File: config.mk
export PLATFORM = ihp-sg13g2
export DESIGN_NAME = serial_subtractor_flat
export DESIGN_NICKNAME = d
export VERILOG_FILES = /design/src/rtl/serial_subtractor_if.sv /design/src/rtl/serial_subtractor.sv /design/src/flat_wrapper.sv
export SDC_FILE = /design/constraint.sdc
export NUM_CORES = 1
export LEC_CHECK = 0
export BUFFER_PORTS_ARGS = -buffer_cell sg13g2_buf_2
export CAP_MARGIN = 10
export CORE_ASPECT_RATIO = 0.8
export CORE_MARGIN = 24
export CORE_UTILIZATION = 55
export DETAILED_ROUTE_END_ITERATION = 6
export HOLD_SLACK_MARGIN = 0.15
export PLACE_DENSITY_LB_ADDON = 0.05
export SLEW_MARGIN = 15
export SYNTH_ARGS = -nofsm -noshare
export SYNTH_HDL_FRONTEND = slang
export SYNTH_SLANG_ARGS = --single-unit
File: constraint.sdc
create_clock -name clk -period 1.12 [get_ports clk]
set_input_delay 0.112 -clock clk [delete_from_list [all_inputs] [get_ports clk]]
set_output_delay 0.112 -clock clk [all_outputs]
set_load 0.01 [all_outputs]
File: src/rtl/serial_subtractor_if.sv
// Handshake and data bundle for the bit-serial subtractor.
// The master side requests operations; the slave side returns results.
interface serial_subtractor_if #(
   parameter int BIT_WIDTH = 8
);
   logic                 start;
   logic [BIT_WIDTH-1:0] a;
   logic [BIT_WIDTH-1:0] b;
   logic                 borrow_in;
   logic                 busy;
   logic                 done;
   logic [BIT_WIDTH-1:0] diff;
   logic                 borrow_out;
   logic                 overflow;

   modport master (
      output start, a, b, borrow_in,
      input  busy, done, diff, borrow_out, overflow
   );

   modport slave (
      input  start, a, b, borrow_in,
      output busy, done, diff, borrow_out, overflow
   );
endinterface

File: src/rtl/serial_subtractor.sv
// Bit-serial two's-complement subtractor: diff = a - b - borrow_in, one bit per clock,
// LSB first. Results are registered and held until the next operation completes.
module serial_subtractor #(
   parameter int BIT_WIDTH = 8
) (
   input  logic                clk,
   input  logic                n_rst,
   serial_subtractor_if.slave  bus
);
   localparam int                 CNT_W    = $clog2(BIT_WIDTH);
   localparam logic [CNT_W-1:0]   LAST_BIT = CNT_W'(BIT_WIDTH - 1);

   typedef enum logic [1:0] {IDLE, CALC, DONE} state_t;

   state_t               state;
   logic [BIT_WIDTH-1:0] a_sr;
   logic [BIT_WIDTH-1:0] b_sr;
   logic [BIT_WIDTH-1:0] res_sr;
   logic                 a_msb;
   logic                 b_msb;
   logic                 br;
   logic [CNT_W-1:0]     bit_cnt;

   logic                 d_bit;
   logic                 br_next;
   logic [BIT_WIDTH-1:0] res_next;

   // Full-subtractor cell on the current LSBs of the operand shift registers
   always_comb begin
      d_bit    = a_sr[0] ^ b_sr[0] ^ br;
      br_next  = (~a_sr[0] & b_sr[0]) | (~(a_sr[0] ^ b_sr[0]) & br);
      res_next = {d_bit, res_sr[BIT_WIDTH-1:1]};
   end

   always_ff @(posedge clk or negedge n_rst) begin
      if (!n_rst) begin
         state          <= IDLE;
         a_sr           <= '0;
         b_sr           <= '0;
         res_sr         <= '0;
         a_msb          <= 1'b0;
         b_msb          <= 1'b0;
         br             <= 1'b0;
         bit_cnt        <= '0;
         bus.busy       <= 1'b0;
         bus.done       <= 1'b0;
         bus.diff       <= '0;
         bus.borrow_out <= 1'b0;
         bus.overflow   <= 1'b0;
      end else begin
         case (state)
            IDLE: begin
               bus.done <= 1'b0;
               if (bus.start) begin
                  a_sr     <= bus.a;
                  b_sr     <= bus.b;
                  a_msb    <= bus.a[BIT_WIDTH-1];
                  b_msb    <= bus.b[BIT_WIDTH-1];
                  br       <= bus.borrow_in;
                  res_sr   <= '0;
                  bit_cnt  <= '0;
                  bus.busy <= 1'b1;
                  state    <= CALC;
               end
            end
            CALC: begin
               a_sr    <= a_sr >> 1;
               b_sr    <= b_sr >> 1;
               res_sr  <= res_next;
               br      <= br_next;
               bit_cnt <= bit_cnt + 1'b1;
               // The MSB is processed on the last bit, so d_bit is the result sign here
               if (bit_cnt == LAST_BIT) begin
                  bus.diff       <= res_next;
                  bus.borrow_out <= br_next;
                  bus.overflow   <= (a_msb != b_msb) && (d_bit != a_msb);
                  bus.done       <= 1'b1;
                  state          <= DONE;
               end
            end
            DONE: begin
               bus.done <= 1'b0;
               bus.busy <= 1'b0;
               state    <= IDLE;
            end
            default: begin
               bus.done <= 1'b0;
               bus.busy <= 1'b0;
               state    <= IDLE;
            end
         endcase
      end
   end
endmodule

File: src/flat_wrapper.sv
// flat-port wrapper written by rule: the top's interface ports become plain ports
module serial_subtractor_flat 
#(
   parameter int BIT_WIDTH = 8
)
  (clk, n_rst, bus_start, bus_a, bus_b, bus_borrow_in, bus_busy, bus_done, bus_diff, bus_borrow_out, bus_overflow);
  serial_subtractor_if #(.BIT_WIDTH(BIT_WIDTH)) bus_i ();
  input  logic clk;
  input  logic n_rst;
  input wire logic [$bits(bus_i.start)-1:0] bus_start;
  input wire logic [$bits(bus_i.a)-1:0] bus_a;
  input wire logic [$bits(bus_i.b)-1:0] bus_b;
  input wire logic [$bits(bus_i.borrow_in)-1:0] bus_borrow_in;
  output wire logic [$bits(bus_i.busy)-1:0] bus_busy;
  output wire logic [$bits(bus_i.done)-1:0] bus_done;
  output wire logic [$bits(bus_i.diff)-1:0] bus_diff;
  output wire logic [$bits(bus_i.borrow_out)-1:0] bus_borrow_out;
  output wire logic [$bits(bus_i.overflow)-1:0] bus_overflow;
  assign bus_i.start = bus_start;
  assign bus_i.a = bus_a;
  assign bus_i.b = bus_b;
  assign bus_i.borrow_in = bus_borrow_in;
  assign bus_busy = bus_i.busy;
  assign bus_done = bus_i.done;
  assign bus_diff = bus_i.diff;
  assign bus_borrow_out = bus_i.borrow_out;
  assign bus_overflow = bus_i.overflow;
  serial_subtractor #(.BIT_WIDTH(BIT_WIDTH)) u_core (.clk(clk), .n_rst(n_rst), .bus(bus_i));
endmodule
==> results.toml, run 1 <==
[outcome]
outcome = "completed"

[final_layout]
fillers = 255
instances_no_fill = 211
utilization = 0.686
design_area_um2 = 4120
fin_nets = 228
diodes = 0
drive_above_1_share = 0.232
syn_to_final_growth_pct = 19.4

[timing]
finalHoldViolCount = 0
setup_ws_ns = 0.0678
period_share = 0.940
setup_viol = 0
max_freq_mhz = 950
worst_pin_slew_ns = 0.297
fin_crit_ns = 1.05
slew_viol_final = 0
drv_fanout = 0
whs_ns = 0.164
rsz0062_at_grt = "false"
slew_headroom = 0.881
finalClockSkew_ns = 0.00409
setup-tns-final_ns = 0

[route]
wl_per_cell_um = 26.2
vias = 1234
dr.pass1.iters = 4
drtIter0Drc = 46
ant_nets = 0
wirelength_um = 5530
via_per_inst = 5.85
drc = 0

[synthesis]
synth.cell_area_um2 = 3450
synth_compound_area_frac = 0.0503
syn_nets = 163
synth_comb_area_leader = "multiplexers"
syn_inst = 143
synth_mux_area_frac = 0.231
ys_seq_area_frac = 0.610
synth-xor-area-share = 0.00840
synthSimpleGateAreaFrac = 0.0415
ys_ff_latch = 43
avgSynthCellArea_um2 = 24.2
synthDistinctLibCells = 16
synth_warnings = 1

[floorplanning]
dieArea_um2 = 16200
die_x_um = 137
rows = 18
taps = 0
die_height_um = 119
fp.coreArea_um2 = 6010
start_util = 0.575
boundaryPins = 32

[global_routing]
grt_max_degree = 9
overflow = 0
track_usage = 0.0494
grt_pass1_wl_um = 8520
antenna_found_initial = 0
first_global_vias = 1351

[cts]
cts_buffers = 9
cts_root_buffer = "buf_4"
clkLatencyLatePin_ns = 0.23
cts_resized = 0
cts.clk_slew.worst_paths_ns = 0.04
cts_tree = "built"
cts_num_sinks = 43
cts_htree_levels = 3
cts_buffer_depth = 2

[power_and_ir_drop]
powerDensity_nw_per_um2 = 1340
peakVddDrop_uv = 6950
p_total_mw = 5.53
p_leak_nw = 150

[place]
dpl.hpwl_um = 4080
gp_routability_congestion = 0.454
io_buffer_count = 31
post-place-ws_ns = 0.114
place_inst = 186
place_area_um2 = 3790

[setup_path]
crit_fanout = 6
arrival_ns = 1.17
startpoint_type = "primary input"
criticalPathCategory = "in -> reg"
required_ns = 1.23
cp-end-kind = "flip-flop"

[job]
max_cap_viol_count = 0

[min_path]
hp-class = "in -> reg"
-- path summary, 6_finish.rpt --
kind                                               end                        start  cells past startpoint  slack, ns
min                         u_core.b_sr[1]$_DFFE_PN0P_                     bus_b[1]                      3       0.16
max in group asynchronous   u_core.a_sr[7]$_DFFE_PN0P_                        n_rst                      4       0.32
min in group asynchronous  u_core.state[0]$_DFFE_PN0P_                        n_rst                      2       0.48
max                         u_core.b_sr[3]$_DFFE_PN0P_                    bus_start                      6       0.07
min reg2reg                u_core.bus.busy$_DFFE_PN0P_  u_core.bus.busy$_DFFE_PN0P_                      2       0.30
max reg2reg                 u_core.b_sr[3]$_DFFE_PN0P_  u_core.state[1]$_DFFE_PN0P_                      4       0.10
-- registers in the layout, summed over array words and instances, names as in the netlist --
name,cells
u_core.bit_cnt,3
u_core.br,1
u_core.state,2
u_core.res_sr,7
u_core.bus.done,1
u_core.a_msb,1
u_core.b_sr,8
u_core.a_sr,8
u_core.bus.overflow,1
u_core.bus.diff,8
u_core.bus.busy,1
u_core.b_msb,1
u_core.bus.borrow_out,1
-- cells by family (layout without fill, tap and decap cells) --
kind of cell	count (synthesis)	count (layout)
compound gates	17	17
xor+xnor	2	2
buf+inv	20	88
flops	43	43
mux	44	44
simple gates	17	17
-- layer usage --
metal,wire [um],vias up,GRT usage
Metal1,-,671,-
Metal2,3110,552,0.122
Metal3,2370,11,0.0796
Metal4,52,0,0
Metal5,0,-,0
-- critical path, stage by stage --
cell	delay (ns)
dlygate4sd3_1	0.36
buf_2	0.08
nand2b_1	0.10
buf_1	0.20
mux2_1	0.20
mux2_1	0.12
-- power breakdown --
group,switching (mW),internal [mW]
Sequential,0.282,3.03
Clock,0.342,0.308
Combinational,0.618,0.952
Total,1.24,4.29
-- layout by cell type, fill, tap and decap left out, drive strengths merged --
cell         instances
nor2                 8
dlygate4sd3         11
mux2                44
a22oi               11
a21oi                5
inv                 19
dfrbpq              43
nand3                1
buf                 58
nand2b               4
nand2                3
o21ai                1
xnor2                2
and2                 1
-- area by class of cell --
| type | instances | area (um^2) | area share |
|---|---|---|---|
| Timing Repair Buffer | 60 | 639 | 0.155 |
| Clock buffer | 9 | 131 | 0.0317 |
| Multi-Input combinational cell | 80 | 1140 | 0.278 |
| Sequential cell | 43 | 2110 | 0.511 |
| Clock inverter | 5 | 27.2 | 0.00660 |
| Inverter | 14 | 76.2 | 0.0185 |
-- cell usage after synthesis --
cell	number	area, um^2
and2_1	1	9.07
inv_1	14	76.2
a21oi_1	5	45.4
nand2b_2	1	14.5
buf_8	5	118
buf_2	1	9.07
nand3_1	1	9.07
a22oi_1	11	119
nor2_2	1	10.9
xnor2_1	2	29.0
o21ai_1	1	9.07
dfrbpq_1	43	2110
mux2_1	44	798
nor2_1	7	50.8
nand2_1	3	21.8
nand2b_1	3	27.2
-- what timing repair did --
action,4_1_cts,5_1_grt
setup buffers,0,0
hold buffers,6,5
endpoints found under the hold margin,10,5
Power figures use the tool's default switching activity.
==> run 2: changes to the inputs <==
clock period = 0.98 ns   (was 1.12 ns; I/O delays follow)
==> run 2 against run 1 <==
Net effect:
- power grew 14%
- critical endpoint is now u_core.a_sr[2]$_DFFE_PN0P_
- die area unchanged
- largest cell class unchanged
- setup slack gained 0.0077 ns
==> results.toml, run 2 (synthesis results as in run 1) <==
[setup_path]
timing.rr.start = "u_core.state[1]$_DFFE_PN0P_"
cp_top_family = "multiplexers"
ff2ff_setup_slack_ns = 0.08
critPathBufInv = 1
crit_fanout = 8
reg2reg_depth = 4
criticalPathCategory = "reg -> reg"
cpMostUsedCell = "mux2_1"
cp-end-kind = "flip-flop"
slowest_stage = "dfrbpq_1"
cpPeakStageDelay_ns = 0.19
crit_path_cell_trace = "nand2b_1 > buf_2 > mux2_1 > mux2_1"
required_ns = 1.09
arrival_ns = 1.01
startpoint_type = "flip-flop"
reg2reg_to = "u_core.a_sr[2]$_DFFE_PN0P_"

[route]
wl_per_cell_um = 23.8
drtIter0Drc = 24
wirelength_um = 5210
drc = 0
ant_nets = 0
via_per_inst = 5.47
dr.pass1.iters = 3
vias = 1197

[floorplanning]
die_x_um = 137
boundaryPins = 32
die_height_um = 119
rows = 18
taps = 0
fp.coreArea_um2 = 6010
start_util = 0.575
dieArea_um2 = 16200

[timing]
fin_crit_ns = 0.905
period_share = 0.923
slew_viol_final = 0
setup_viol = 0
worst_pin_slew_ns = 0.284
whs_ns = 0.160
finalClockSkew_ns = 0.00414
rsz0062_at_grt = "false"
finalHoldViolCount = 0
drv_fanout = 0
slew_headroom = 0.887
setup_ws_ns = 0.0754
max_freq_mhz = 1110
setup-tns-final_ns = 0

[global_routing]
first_global_vias = 1373
overflow = 0
grt_max_degree = 9
track_usage = 0.0484
antenna_found_initial = 0
grt_pass1_wl_um = 8530

[final_layout]
drive_above_1_share = 0.224
fin_nets = 236
utilization = 0.706
regArea_um2 = 2110
reg_top3 = "u_core.a_sr x8, u_core.b_sr x8, u_core.bus.diff x8"
instances_no_fill = 219
multi_input_area_um2 = 1140
diodes = 0
syn_to_final_growth_pct = 22.8
mostFrequentLayoutCells = "44 x mux2_1, 43 x dfrbpq_1, 34 x buf_2"
final_common_cell = "mux2_1"
design_area_um2 = 4240
fillers = 264

[place]
gp_routability_congestion = 0.451
dpl.hpwl_um = 3990
place_area_um2 = 3800
place_inst = 188
post-place-ws_ns = 0.0744
io_buffer_count = 31

[min_path]
hold_depth = 3
hold_end = "u_core.a_sr[2]$_DFFE_PN0P_"
min-delay-start = "bus_a[2]"
hp-class = "in -> reg"

[cts]
clkLatencyLatePin_ns = 0.22
cts_buffers = 9
cts.clk_slew.worst_paths_ns = 0.04
cts_num_sinks = 43
cts_buffer_depth = 2
cts_root_buffer = "buf_4"
cts_htree_levels = 3
cts_tree = "built"

[job]
max_cap_viol_count = 0

[power_and_ir_drop]
p_total_mw = 6.31
peakVddDrop_uv = 14400
powerDensity_nw_per_um2 = 1490
p_leak_nw = 142

[outcome]
outcome = "completed"
==> run 2: changes by cell type in the layout (fill, tap and decap cells not counted), sizes merged <==
cell / before / now
buf: 58 / 60
dlygate4sd3: 11 / 17
==> run 2: worst max path at each step <==
stage,from,to,slack (ns),cells past startpoint
2_1_floorplan,u_core.state[1]$_DFFE_PN0P_,u_core.bus.diff[7]$_DFFE_PN0P_,0.1,5
3_3_place_gp,u_core.bit_cnt[0]$_DFFE_PN0P_,u_core.bus.borrow_out$_DFFE_PN0P_,0.1,4
3_5_place_dp,u_core.state[1]$_DFFE_PN0P_,u_core.a_sr[0]$_DFFE_PN0P_,0.07,4
4_1_cts,u_core.state[1]$_DFFE_PN0P_,u_core.a_sr[2]$_DFFE_PN0P_,0.07,4
5_1_grt,u_core.bit_cnt[0]$_DFFE_PN0P_,u_core.bus.diff[5]$_DFFE_PN0P_,0.02,4
6_report,u_core.state[1]$_DFFE_PN0P_,u_core.a_sr[2]$_DFFE_PN0P_,0.08,4
==> run 2: area by class of cell <==
cell class,count,share of cell area
clock buffers,9,0.0308
clock inverters,5,0.00642
inverters,14,0.0180
multi-input cells,80,0.270
flip-flops and latches,43,0.497
repair buffers,68,0.178
==> run 2: layer usage <==
layer	wire [um]	global-route usage	vias up
Metal2	2910	0.124	512
Metal1	-	-	677
Metal4	43	0	0
Metal3	2250	0.0749	8
Metal5	0	0	-
==> run 2: worst reg2reg max path, stage delays in order (launching register included) <==
cell and delay (ns):
dfrbpq_1 0.19, nand2b_1 0.13, buf_2 0.17, mux2_1 0.18, mux2_1 0.11
==> run 2: repair_timing <==
item,in CTS,in global routing
hold buffers,12,5
setup buffers,0,0
setup endpoints to repair,0,1
gates resized for setup,0,1
hold endpoints to repair,16,5
==> run 2: report_power, final <==
part	switching [mW]	internal, mW	total [mW]
clock network	0.371	0.352	0.723
registers	0.314	3.46	3.78
logic	0.702	1.11	1.81
